**src/rtl/dbus_if.sv**
```systemverilog
// System data bus: single outstanding valid/ready transfer with byte strobes.
// The bridge drives the request side (master); the memory/peripheral answers (slave).
interface dbus_if #(
  parameter int XLEN = 32
) ();
  logic              bus_valid;
  logic [XLEN-1:0]   bus_addr;
  logic [XLEN-1:0]   bus_wdata;
  logic [XLEN/8-1:0] bus_wstrb;
  logic              bus_we;
  logic              bus_ready;
  logic [XLEN-1:0]   bus_rdata;
  logic              bus_err;

  modport master (
    output bus_valid, bus_addr, bus_wdata, bus_wstrb, bus_we,
    input  bus_ready, bus_rdata, bus_err
  );

  modport slave (
    input  bus_valid, bus_addr, bus_wdata, bus_wstrb, bus_we,
    output bus_ready, bus_rdata, bus_err
  );
endinterface

```
**src/rtl/dbus_bridge.sv**
```systemverilog
// CPU data-port to system-bus bridge: converts a held CPU request into one bus
// transfer, stalls the core until it completes, and aborts after TIMEOUT cycles.
module dbus_bridge #(
  parameter int XLEN    = 32,
  parameter int TIMEOUT = 16
) (
  input  logic              clk,
  input  logic              rstn,
  input  logic [XLEN-1:0]   mem_addr,
  input  logic [XLEN-1:0]   mem_din,
  input  logic [XLEN/8-1:0] mem_w,
  input  logic              mem_r,
  output logic [XLEN-1:0]   mem_dout,
  output logic              stall,
  output logic              err,
  dbus_if.master            bus
);

  localparam int CNT_W = (TIMEOUT > 1) ? $clog2(TIMEOUT) : 1;
  localparam logic [CNT_W-1:0] CNT_LAST = CNT_W'(TIMEOUT - 1);

  typedef enum logic [1:0] {IDLE, REQ, DONE} state_t;

  state_t            state;
  logic [CNT_W-1:0]  cnt;
  logic [XLEN-1:0]   data_q;
  logic              err_q;
  logic              req;

  // Any strobe bit makes the access a write, so mem_r is irrelevant then.
  assign req = mem_r | (|mem_w);

  always_ff @(posedge clk or negedge rstn) begin
    if (!rstn) begin
      state         <= IDLE;
      cnt           <= '0;
      data_q        <= '0;
      err_q         <= 1'b0;
      bus.bus_valid <= 1'b0;
      bus.bus_addr  <= '0;
      bus.bus_wdata <= '0;
      bus.bus_wstrb <= '0;
      bus.bus_we    <= 1'b0;
    end else begin
      case (state)
        IDLE: begin
          if (req) begin
            bus.bus_addr  <= mem_addr;
            bus.bus_wdata <= mem_din;
            bus.bus_wstrb <= mem_w;
            bus.bus_we    <= |mem_w;
            bus.bus_valid <= 1'b1;
            cnt           <= '0;
            state         <= REQ;
          end
        end
        REQ: begin
          if (bus.bus_ready) begin
            data_q        <= bus.bus_we ? '0 : bus.bus_rdata;
            err_q         <= bus.bus_err;
            bus.bus_valid <= 1'b0;
            state         <= DONE;
          end else if (cnt == CNT_LAST) begin
            // Dead slave: abandon the transfer and report it as an error.
            data_q        <= '0;
            err_q         <= 1'b1;
            bus.bus_valid <= 1'b0;
            state         <= DONE;
          end else begin
            cnt <= cnt + CNT_W'(1);
          end
        end
        DONE:    state <= IDLE;
        default: state <= IDLE;
      endcase
    end
  end

  // rstn gates stall so a held request cannot freeze the core during reset.
  assign stall    = rstn && ((state == IDLE && req) || state == REQ);
  assign err      = (state == DONE) && err_q;
  assign mem_dout = data_q;

endmodule
```
**src/flat_wrapper.sv**
```systemverilog
// flat-port wrapper written by rule: the top's interface ports become plain ports
module dbus_bridge_flat 
#(
  parameter int XLEN    = 32,
  parameter int TIMEOUT = 16
)
  (clk, rstn, mem_addr, mem_din, mem_w, mem_r, mem_dout, stall, err, bus_bus_valid, bus_bus_addr, bus_bus_wdata, bus_bus_wstrb, bus_bus_we, bus_bus_ready, bus_bus_rdata, bus_bus_err);
  dbus_if #(.XLEN(XLEN)) bus_i ();
  input  logic clk;
  input  logic rstn;
  input  logic [XLEN-1:0] mem_addr;
  input  logic [XLEN-1:0] mem_din;
  input  logic [XLEN/8-1:0] mem_w;
  input  logic mem_r;
  output logic [XLEN-1:0] mem_dout;
  output logic stall;
  output logic err;
  output wire logic [$bits(bus_i.bus_valid)-1:0] bus_bus_valid;
  output wire logic [$bits(bus_i.bus_addr)-1:0] bus_bus_addr;
  output wire logic [$bits(bus_i.bus_wdata)-1:0] bus_bus_wdata;
  output wire logic [$bits(bus_i.bus_wstrb)-1:0] bus_bus_wstrb;
  output wire logic [$bits(bus_i.bus_we)-1:0] bus_bus_we;
  input wire logic [$bits(bus_i.bus_ready)-1:0] bus_bus_ready;
  input wire logic [$bits(bus_i.bus_rdata)-1:0] bus_bus_rdata;
  input wire logic [$bits(bus_i.bus_err)-1:0] bus_bus_err;
  assign bus_bus_valid = bus_i.bus_valid;
  assign bus_bus_addr = bus_i.bus_addr;
  assign bus_bus_wdata = bus_i.bus_wdata;
  assign bus_bus_wstrb = bus_i.bus_wstrb;
  assign bus_bus_we = bus_i.bus_we;
  assign bus_i.bus_ready = bus_bus_ready;
  assign bus_i.bus_rdata = bus_bus_rdata;
  assign bus_i.bus_err = bus_bus_err;
  dbus_bridge #(.XLEN(XLEN), .TIMEOUT(TIMEOUT)) u_core (.clk(clk), .rstn(rstn), .mem_addr(mem_addr), .mem_din(mem_din), .mem_w(mem_w), .mem_r(mem_r), .mem_dout(mem_dout), .stall(stall), .err(err), .bus(bus_i));
endmodule
```
**config.mk**
```make
export PLATFORM = ihp-sg13g2
export DESIGN_NAME = dbus_bridge_flat
export DESIGN_NICKNAME = d
export VERILOG_FILES = /design/src/rtl/dbus_if.sv /design/src/rtl/dbus_bridge.sv /design/src/flat_wrapper.sv
export SDC_FILE = /design/constraint.sdc
export NUM_CORES = 1
export LEC_CHECK = 0
export ABC_CLOCK_PERIOD_IN_PS = 900
export BUFFER_PORTS_ARGS = -buffer_cell sg13g2_buf_1
export CORE_ASPECT_RATIO = 1.2
export CORE_MARGIN = 25
export CORE_UTILIZATION = 44
export DETAILED_ROUTE_END_ITERATION = 6
export PLACE_DENSITY = 0.85
export SYNTH_ARGS = -nofsm -noshare
export SYNTH_HDL_FRONTEND = slang
export SYNTH_SLANG_ARGS = --single-unit
```
**constraint.sdc**
```tcl
create_clock -name clk -period 0.9 [get_ports clk]
set_input_delay 0.045 -clock clk [delete_from_list [all_inputs] [get_ports clk]]
set_output_delay 0.045 -clock clk [all_outputs]
set_load 0.05 [all_outputs]
```
**ihp-sg13g2_excerpts/config.mk**
```make
# Excerpt of ihp-sg13g2/config.mk
# The design's config.mk overrides what is set with ?=.
export DONT_USE_CELLS += \
sg13g2_lgcp_1 \
sg13g2_sighold \
sg13g2_slgcp_1 \
sg13g2_dfrbp_2
export IO_PLACER_V ?= Metal2
export IO_PLACER_H ?= Metal3
export MIN_ROUTING_LAYER    ?= Metal2
export MAX_ROUTING_LAYER    ?= Metal5
```
**ihp-sg13g2_excerpts/tech.lef**
```lef
# Excerpt of ihp-sg13g2/lef/sg13g2_tech.lef
LAYER Metal2
  TYPE ROUTING ;
  DIRECTION VERTICAL ;
  PITCH 0.48 ;
  WIDTH 0.20 ;
END Metal2
LAYER Metal3
  TYPE ROUTING ;
  DIRECTION HORIZONTAL ;
  PITCH 0.42 ;
  WIDTH 0.20 ;
END Metal3
LAYER Metal4
  TYPE ROUTING ;
  DIRECTION VERTICAL ;
  PITCH 0.48 ;
  WIDTH 0.20 ;
END Metal4
LAYER Metal5
  TYPE ROUTING ;
  DIRECTION HORIZONTAL ;
  PITCH 0.42 ;
  WIDTH 0.20 ;
END Metal5
# Excerpt of ihp-sg13g2/lef/sg13g2_stdcell.lef
SITE CoreSite
  CLASS CORE ;
  SIZE 0.48 BY 3.78 ;
END CoreSite
```
**ihp-sg13g2_excerpts/setRC.tcl**
```tcl
# Excerpt of ihp-sg13g2/setRC.tcl
# kohm/um and pF/um, for estimates until the routed wires are extracted.
set_layer_rc -layer Metal2 -resistance 2.53519E-03 -capacitance 1.69121E-04
set_layer_rc -layer Metal3 -resistance 1.54329E-03 -capacitance 1.82832E-04
set_layer_rc -layer Metal4 -resistance 6.31424E-04 -capacitance 1.66454E-04
set_layer_rc -layer Metal5 -resistance 6.84051E-04 -capacitance 8.57431E-05
set_wire_rc -signal -resistance 2.07259E-03 -capacitance 1.73072E-04
set_wire_rc -clock -resistance 2.48603E-03 -capacitance 1.44812E-04
```
**ihp-sg13g2_excerpts/cells.lib**
```liberty
/* Excerpt of the cell library that the flow read, with its values unchanged. Cells: for some kinds
   of gate, the type with the most total area after synthesis of run 1. It also covers part of the
   worst setup path after synthesis of run 1. Delay tables are given for some arcs of that path, cut
   to the rows and columns near its slews and loads. Everything else is left out. */
/* ihp-sg13g2/lib/sg13g2_stdcell_typ_1p20V_25C.lib */
library (sg13g2_stdcell_typ_1p20V_25C) {
  delay_model : table_lookup;
  capacitive_load_unit (1,pf);
  leakage_power_unit : "1pW";
  time_unit : "1ns";
  voltage_unit : "1V";
  nom_temperature : 25;
  nom_voltage : 1.2;
  operating_conditions (sg13g2_stdcell_typ_1p20V_25C) {
    process : 1;
    temperature : 25;
    voltage : 1.2;
  }
  lu_table_template (TIMING_DELAY_7x7ds1) {
    variable_1 : input_net_transition;
    variable_2 : total_output_net_capacitance;
  }
  cell (sg13g2_and4_1) {
    area : 14.5152;
    pin (X) {
      direction : "output";
      function : "(A*B*C*D)";
      timing () {
        related_pin : "B";
        timing_sense : positive_unate;
        timing_type : combinational;
        cell_rise (TIMING_DELAY_7x7ds1) {
          index_1 ("0.0186, 0.0966");
          index_2 ("0.001, 0.0234, 0.039");
          values ( \
            "0.127583, 0.210797, 0.255763", \
            "0.157046, 0.240545, 0.285983" \
          );
        }
      }
    }
    pin (A) {
      direction : "input";
      capacitance : 0.00236977;
    }
    pin (B) {
      direction : "input";
      capacitance : 0.00249579;
    }
    pin (C) {
      direction : "input";
      capacitance : 0.00249119;
    }
    pin (D) {
      direction : "input";
      capacitance : 0.00249915;
    }
  }
  cell (sg13g2_buf_1) {
    area : 7.2576;
    pin (X) {
      direction : "output";
      function : "A";
      timing () {
        related_pin : "A";
        timing_sense : positive_unate;
        timing_type : combinational;
        cell_fall (TIMING_DELAY_7x7ds1) {
          index_1 ("0.0186, 0.0966");
          index_2 ("0.001, 0.0234");
          values ( \
            "0.0526983, 0.107891", \
            "0.0854813, 0.142136" \
          );
        }
      }
    }
    pin (A) {
      direction : "input";
      capacitance : 0.00226339;
    }
  }
  cell (sg13g2_buf_16) {
    area : 45.36;
    cell_leakage_power : 1385.39;
    pin (X) {
      direction : "output";
      function : "A";
    }
    pin (A) {
      direction : "input";
      capacitance : 0.0170499;
    }
  }
  cell (sg13g2_dfrbpq_1) {
    area : 48.9888;
    cell_leakage_power : 510.516;
    pin (Q) {
      direction : "output";
      function : "IQ";
      timing () {
        related_pin : "CLK";
        timing_sense : non_unate;
        timing_type : rising_edge;
        cell_rise (TIMING_DELAY_7x7ds1) {
          index_1 ("0.0186, 0.0966, 0.174");
          index_2 ("0.001, 0.0234, 0.039");
          values ( \
            "0.156312, 0.221556, 0.264872", \
            "0.193883, 0.259702, 0.303134", \
            "0.219552, 0.28525, 0.328671" \
          );
        }
      }
    }
    pin (CLK) {
      direction : "input";
      capacitance : 0.00276968;
    }
    pin (D) {
      direction : "input";
      capacitance : 0.00141962;
    }
    pin (RESET_B) {
      direction : "input";
      capacitance : 0.00508666;
    }
    ff (IQ,IQN) {
      clear : "RESET_B'";
      clocked_on : "CLK";
      next_state : "D";
    }
  }
  cell (sg13g2_mux2_1) {
    area : 18.144;
    cell_leakage_power : 246.339;
    pin (X) {
      direction : "output";
      function : "(!S*A0)+(S*A1)";
    }
    pin (A0) {
      direction : "input";
      capacitance : 0.00278055;
    }
    pin (A1) {
      direction : "input";
      capacitance : 0.00288461;
    }
    pin (S) {
      direction : "input";
      capacitance : 0.00505031;
    }
  }
  cell (sg13g2_nand2_1) {
    area : 7.2576;
    cell_leakage_power : 81.2456;
    pin (Y) {
      direction : "output";
      function : "!(A*B)";
    }
    pin (A) {
      direction : "input";
      capacitance : 0.00288593;
    }
    pin (B) {
      direction : "input";
      capacitance : 0.00297812;
    }
  }
  cell (sg13g2_o21ai_1) {
    area : 9.072;
    cell_leakage_power : 126.64;
    pin (Y) {
      direction : "output";
      function : "!((A1+A2)*B1)";
      timing () {
        related_pin : "A1";
        timing_sense : negative_unate;
        timing_type : combinational;
        cell_rise (TIMING_DELAY_7x7ds1) {
          index_1 ("0.0186, 0.0966");
          index_2 ("0.001, 0.0234");
          values ( \
            "0.0668415, 0.223627", \
            "0.0953483, 0.256032" \
          );
        }
      }
      timing () {
        related_pin : "A2";
        timing_sense : negative_unate;
        timing_type : combinational;
        cell_fall (TIMING_DELAY_7x7ds1) {
          index_1 ("0.0186, 0.0966, 0.174");
          index_2 ("0.001, 0.0234");
          values ( \
            "0.0393224, 0.133673", \
            "0.0625656, 0.168741", \
            "0.0752713, 0.197652" \
          );
        }
      }
    }
    pin (A1) {
      direction : "input";
      capacitance : 0.00337155;
    }
    pin (A2) {
      direction : "input";
      capacitance : 0.0033406;
    }
    pin (B1) {
      direction : "input";
      capacitance : 0.00320963;
    }
  }
}
```
Use of the excerpt's cells after synthesis of run 1 --
Instances and area:
- dfrbpq_1 | count 109, area of all instances 5339.8 µm²
- mux2_1 | count 65, area of all instances 1179.4 µm²
- nand2_1 | count 68, area of all instances 493.5 µm²
- o21ai_1 | count 41, area of all instances 372.0 µm²
- buf_16 | count 7, area of all instances 317.5 µm²
- buf_1 | count 7, area of all instances 50.8 µm²
- and4_1 | count 1, area of all instances 14.5 µm²
- types not in the excerpt (17) | count 49, area of all instances 475.3 µm²
- all cells | count 347, area of all instances 8242.7 µm²

Cell delays on the worst setup path before layout of run 1 --
Ideal clock, no wire load.
Launch: kind register to register, clock arrival at the launching flip-flop 0.0000 ns
Arcs:
- dfrbpq_1 | arc CLK to Q, transitions rise to rise, slew at the input 0.0000 ns, fanout 6, load capacitance 0.0171 pF, cell delay 0.1941 ns, arrival at the output 0.1941 ns
- and4_1 | arc B to X, transitions rise to rise, slew at the input 0.0789 ns, fanout 2, load capacitance 0.0058 pF, cell delay 0.1682 ns, arrival at the output 0.3624 ns
- o21ai_1 | arc A2 to Y, transitions rise to fall, slew at the input 0.0500 ns, fanout 1, load capacitance 0.0022 pF, cell delay 0.0541 ns, arrival at the output 0.4165 ns
- buf_1 | arc A to X, transitions fall to fall, slew at the input 0.0364 ns, fanout 4, load capacitance 0.0093 pF, cell delay 0.0807 ns, arrival at the output 0.4972 ns
- buf_2 | arc A to X, transitions fall to fall, slew at the input 0.0389 ns, fanout 10, load capacitance 0.0278 pF, cell delay 0.1066 ns, arrival at the output 0.6038 ns
- buf_2 | arc A to X, transitions fall to fall, slew at the input 0.0548 ns, fanout 10, load capacitance 0.0328 pF, cell delay 0.1210 ns, arrival at the output 0.7248 ns
- o21ai_1 | arc A1 to Y, transitions fall to rise, slew at the input 0.0623 ns, fanout 1, load capacitance 0.0014 pF, cell delay 0.0857 ns, arrival at the output 0.8106 ns
End of the path: arrival time 0.8106 ns, required time 0.7729 ns, slack -0.0377 ns

==> summary.md, run 1 <==
| Metric | Value |
|---|---|
| Status | `finished, violations left` |
| Failing checks | `fanout limit, setup timing` |
| Final Max Tran Viols | `0` |
| Prevailing post-synth register cell | `dfrbpq_1` |
| Total of max-cap violations | `0` |
| Mapped Nets | `452` |
| Std-Cell Core Area | `0.0183 sq mm` |
| Netlist cell types | `24` |
| # rows | `39` |
| Reg2Reg Setup Slack | `-0.14 ns` |
| Detail Placement HPWL | `16900 microns` |
| Syn-to-layout area delta | `60.4%` |
| Post-Syn Area | `0.00824 sq mm` |
| Clock Sinks | `109` |
| Pins over their fanout limit | `1` |
| I/O Buffers | `208` |
| Commonest cells in the netlist | `dfrbpq_1, nand2_1, mux2_1, o21ai_1` |
| Worst vdd ir | `58.1 mV` |
| Largest net degree at the start of global routing | `17` |
| Unrepaired setup endpoints after global routing | `yes` |
| Vias | `4228` |
| Tmin final | `1.04 ns` |
| Period utilization | `115%` |
| Crit path required time | `1.07 ns` |
| Ports | `209` |
| Die area | `0.0350 sq mm` |
| Leak Pwr | `468 nW` |
| Wire per inst | `32.9 microns` |
| Final-report hold violation count | `0` |
| Tap cells | `0` |
| Clk_skew | `0.00306 ns` |
| Most common cell in the synthesized netlist | `dfrbpq_1` |
| Worst slew pin tran | `0.257 ns` |
| Yosys top cell area share | `64.8%` |
| GP Congestion | `0.598` |
| Final setup fails | `95` |
| Worst endpoint data arrival time | `1.21 ns` |
| Critical path fanouts, max | `8` |
| CTS tree | `built` |
| Setup crit end kind | `flop` |
| Seq/Total Area, Yosys | `64.8%` |
| Die Ht | `200 microns` |
| Worst min-delay path class | `in -> reg` |
| Share of layout cells above drive strength 1 | `12.5%` |
| Drc violations | `0` |
| Drt first pass iters | `4` |
| Syn. warnings | `1` |
| Die Wd | `175 microns` |
| Clock Path Buffers | `2` |
| Yosys reg bits | `109` |
| Clk root buf | `buf_8` |
| Starting Density | `45.0%` |
| Fin nets | `850` |
| DR iter-0 viols | `254` |
| DRT Wirelength | `24500 microns` |
| # H-tree levels | `4` |
| Avg Vias per Cell | `5.67` |
| Cell Pwr Density | `1800 mW/mm^2` |
| Leading area contributor after synthesis | `dfrbpq_1` |
| Clock Latency Late Sink | `0.30 ns` |
| Mean post-synth cell area | `23.8 sq um` |
| Global-route wire length before repair | `35400 microns` |
| Worst hold slack | `0.0540 ns` |
| Fin util | `72.1%` |
| Vias in the first global route | `4415` |
| Crit start category | `flop` |
| Synth top area cells | `dfrbpq_1, mux2_1, nand2_1` |
| Fillers | `692` |
| Routed Antenna Nets | `0` |
| CTS clock-pin slew for the worst setup and hold paths | `0.03 ns` |
| Setup CP Type | `reg -> reg` |
| Max_slew headroom | `89.7%` |
| ANT cells | `0` |
| Cells after Synth | `347` |
| Total global routing overflow | `0` |
| Setup_tns | `-7.32 ns` |
| Final WS setup | `-0.137 ns` |
| CTS buffer count | `17` |
| Initial antenna violation count | `0` |
| Fmax | `964 MHz` |
| GRT Total Usage | `9.32%` |
[state kept, by name, summed over array words and instances (netlist names)]
name / flops
u_core.bus.bus_valid: 1
u_core.bus.bus_addr: 32
u_core.state: 2
u_core.bus.bus_wstrb: 4
u_core.bus.bus_we: 1
u_core.cnt: 4
u_core.err_q: 1
u_core.mem_dout: 32
u_core.bus.bus_wdata: 32
[path summary, 6_finish.rpt]
check,start,to,cells past startpoint
max,u_core.state[0]$_DFFE_PN0P_,u_core.bus.bus_addr[12]$_DFFE_PN0P_,7
min,mem_w[0],u_core.bus.bus_wstrb[0]$_DFFE_PN0P_,4
max reg2reg,u_core.state[0]$_DFFE_PN0P_,u_core.bus.bus_addr[12]$_DFFE_PN0P_,7
min reg2reg,u_core.mem_dout[4]$_DFFE_PN0P_,u_core.mem_dout[4]$_DFFE_PN0P_,2
max in group asynchronous,rstn,u_core.state[1]$_DFFE_PN0P_,4
min in group asynchronous,rstn,u_core.bus.bus_addr[25]$_DFFE_PN0P_,2
[metal layers]
metal	wire [microns]	track usage (%)	up-vias
Metal2	13900	25.4	2034
Metal1	-	-	2070
Metal5	0	0	-
Metal3	9870	13.0	124
Metal4	773	0.388	0
[through the flow]
stage          setup WS [ns]  total power, mW  area [sq um]  std cells
6_report              -0.137             23.8         13200        746
4_1_cts               -0.131             23.4         13100        739
3_3_place_gp          -0.131             18.2         10300        618
3_5_place_dp          -0.386             18.5         10300        619
2_1_floorplan        -0.0229             16.2          8260        347
5_1_grt               -0.190             24.6         13200        746
[critical path, stage by stage (launching register included)]
cell and delay [ns]:
dfrbpq_2 0.19, or2_1 0.12, a21o_1 0.14, buf_8 0.10, buf_16 0.07, buf_16 0.08
buf_1 0.08, mux2_1 0.14
[cells by family after synthesis]
family,count (synthesis),share of synthesized area [%]
DFF,109,64.8
and+or+nand+nor,92,8.80
muxes,65,14.3
buffers and inverters,27,5.83
AOI/OAI and AO/OA,54,6.27
[final cells by class]
class	instances	area [sq um]	share of cell area [%]
multi-input cells	211	2530	19.1
clock inverters	3	16.3	0.124
inverters	7	39.9	0.302
clock buffers	17	749	5.67
repair buffers	399	4540	34.3
flip-flops and latches	109	5350	40.4
[power breakdown]
part | switching (mW) | internal [mW]
Combinational | 5.69 | 3.96
Clock | 1.34 | 2.67
Sequential | 0.769 | 9.38
[cell usage in the layout, fill, tap and decap left out, drive strengths merged]
master / synthesis / layout
a21o: 6 / 6
a21oi: 4 / 4
a22oi: 3 / 3
and2: 4 / 4
and3: 1 / 1
and4: 1 / 1
buf: 20 / 319
dfrbpq: 109 / 109
dlygate4sd3: 0 / 97
inv: 7 / 10
mux2: 65 / 65
nand2: 68 / 68
nand2b: 3 / 3
nand3: 1 / 1
nor2: 5 / 5
nor2b: 5 / 5
nor3: 1 / 1
nor4: 2 / 2
o21ai: 41 / 41
or2: 1 / 1
[repair_timing]
action / 4_1_cts / 5_1_grt
pin swaps: 8 / 3
setup buffers: 5 / 11
gates resized for setup: 53 / 21
hold buffers: 97 / 0
setup endpoints to repair: 95 / 107
endpoints found under the hold margin: 97 / 0
Note: power is estimated with default switching activity, not from simulation.
==> run 2: changes to the inputs <==
--- a/config.mk
+++ b/config.mk
@@ -12,6 +12,7 @@
 export CORE_UTILIZATION = 44
 export DETAILED_ROUTE_END_ITERATION = 6
 export PLACE_DENSITY = 0.85
+export RECOVER_POWER = 100
 export SYNTH_ARGS = -nofsm -noshare
 export SYNTH_HDL_FRONTEND = slang
 export SYNTH_SLANG_ARGS = --single-unit
==> summary.md, run 2 (synthesis gave the netlist of run 1 again) <==
| Metric | Value |
|---|---|
| Clock Sinks | `109` |
| Cell mode on critical path | `buf_16` |
| Setup crit end kind | `flop` |
| Final Max Tran Viols | `0` |
| Fmax | `962 MHz` |
| DR iter-0 viols | `266` |
| Multi-input gate area | `0.00253 sq mm` |
| GP Congestion | `0.598` |
| Crit start category | `flop` |
| Fin nets | `850` |
| # H-tree levels | `4` |
| Crit path required time | `1.07 ns` |
| Routed Antenna Nets | `0` |
| # rows | `39` |
| Drt first pass iters | `4` |
| Final setup fails | `95` |
| Initial antenna violation count | `0` |
| Most frequent cells in the layout | `buf_1, dfrbpq_1, dlygate4sd3_1` |
| Clock Latency Late Sink | `0.29 ns` |
| Failing checks | `fanout limit, setup timing` |
| Unrepaired setup endpoints after global routing | `yes` |
| Total global routing overflow | `0` |
| Vias | `4195` |
| Reg power frac | `42.7%` |
| Detail Placement HPWL | `16900 microns` |
| Die Wd | `175 microns` |
| FF+latch area | `0.00535 sq mm` |
| Std-Cell Core Area | `0.0183 sq mm` |
| Cell internal pwr | `16.0 mW` |
| CP max-delay cell | `dfrbpq_2` |
| Critical path fanouts, max | `8` |
| Clk_skew | `0.00283 ns` |
| CTS tree | `built` |
| Leak Pwr | `471 nW` |
| Period utilization | `115%` |
| Avg Vias per Cell | `5.62` |
| I/O Buffers | `208` |
| Vias in the first global route | `4415` |
| ANT cells | `0` |
| Drc violations | `0` |
| Worst endpoint data arrival time | `1.21 ns` |
| Largest net degree at the start of global routing | `17` |
| Cells after DPL | `619` |
| Dpl cell area | `0.0103 sq mm` |
| Total of max-cap violations | `0` |
| Cell Pwr Density | `1810 mW/mm^2` |
| Final Power | `23.7 mW` |
| Critical Path, Cell by Cell | `or2_1, a21o_1, buf_8, buf_16, buf_16, buf_1, mux2_1` |
| Commonest non-fill, non-tap cell in the layout | `buf_1` |
| Die Ht | `200 microns` |
| Ports | `209` |
| GRT Total Usage | `9.32%` |
| Tap cells | `0` |
| NetSw | `7.78 mW` |
| Max_slew headroom | `89.8%` |
| Cell Count, Final, Fillers Out | `746` |
| Worst slew pin tran | `0.257 ns` |
| Pins over their fanout limit | `1` |
| Worst vdd ir | `71.0 mV` |
| Die area | `0.0350 sq mm` |
| Top delay family on crit path | `buffers and inverters` |
| Slowest cell delay on critical path | `0.19 ns` |
| Switching Fraction | `32.8%` |
| Final-report hold violation count | `0` |
| Clock power share | `16.9%` |
| Dpl ws | `-0.386 ns` |
| Worst min-delay path class | `in -> reg` |
| Share of layout cells above drive strength 1 | `11.1%` |
| Clock Path Buffers | `2` |
| Buf+Inv Stages, Crit Path | `4` |
| Combinational Power Share | `40.4%` |
| CTS buffer count | `17` |
| Wire per inst | `32.9 microns` |
| Starting Density | `45.0%` |
| Status | `finished, violations left` |
| DRT Wirelength | `24500 microns` |
| Syn-to-layout area delta | `59.2%` |
| Tmin final | `1.04 ns` |
| Global-route wire length before repair | `35400 microns` |
| Final WS setup | `-0.139 ns` |
| Setup CP Type | `reg -> reg` |
| Fillers | `702` |
| Final Instance Area | `0.0131 sq mm` |
| CTS clock-pin slew for the worst setup and hold paths | `0.03 ns` |
| Clk root buf | `buf_8` |
-- run 2: layout make-up --
class | count | share of cell area (%)
Clock buffer | 17 | 5.71
Clock inverter | 3 | 0.124
Timing Repair Buffer | 399 | 33.9
Multi-Input combinational cell | 211 | 19.2
Sequential cell | 109 | 40.7
Inverter | 7 | 0.304
-- run 2: final timing paths --
check | depth (start not counted) | start | to | slack (ns)
setup / recovery | 7 | u_core.state[0]$_DFFE_PN0P_ | u_core.bus.bus_addr[12]$_DFFE_PN0P_ | -0.14
hold / removal | 4 | mem_w[0] | u_core.bus.bus_wstrb[0]$_DFFE_PN0P_ | 0.05
setup reg to reg | 7 | u_core.state[0]$_DFFE_PN0P_ | u_core.bus.bus_addr[12]$_DFFE_PN0P_ | -0.14
hold reg to reg | 2 | u_core.mem_dout[4]$_DFFE_PN0P_ | u_core.mem_dout[4]$_DFFE_PN0P_ | 0.28
max in group asynchronous | 4 | rstn | u_core.mem_dout[19]$_DFFE_PN0P_ | 0.12
min in group asynchronous | 2 | rstn | u_core.bus.bus_wdata[15]$_DFFE_PN0P_ | 0.15
-- run 2: layer usage --
metal	vias to the layer above	track usage, %	routed length (microns)
Metal3	111	13.0	9870
Metal4	0	0.388	921
Metal5	-	0	0
Metal2	2015	25.4	13700
Metal1	2069	-	-
-- run 2: worst min-delay path: stages --
cell	delay (ns)
buf_1	0.06
buf_1	0.07
and2_1	0.07
a21o_1	0.07
-- run 2: metrics by stage --
| stage | util (%) | hold WS, ns | TNS [ns] |
|---|---|---|---|
| floorplan | - | 0.142 | -1.46 |
| global placement | 56.2 | 0.214 | -5.16 |
| detailed placement | 56.2 | 0.216 | -14.02 |
| CTS | 71.2 | 0.0332 | -7.40 |
| global route | 71.6 | 0.0496 | -13.42 |
| finish | 71.6 | 0.0543 | -7.71 |
-- run 2: what timing repair did --
item / CTS / global route
hold endpoints to repair: 97 / 0
pin swaps: 8 / 3
setup endpoints to repair: 95 / 107
setup buffers: 5 / 11
gates resized for setup: 53 / 21
hold buffers: 97 / 0
-- run 2: power groups by stage --
stage / combinational, mW / sequential [mW] / clock, mW
after floorplan: 3.11 / 13.1 / 0
after detailed placement: 8.40 / 10.1 / 0
after global placement: 8.18 / 10.0 / 0
final: 9.58 / 10.1 / 4.01
after global routing: 10.0 / 10.3 / 4.21
after CTS: 9.25 / 10.1 / 4.05
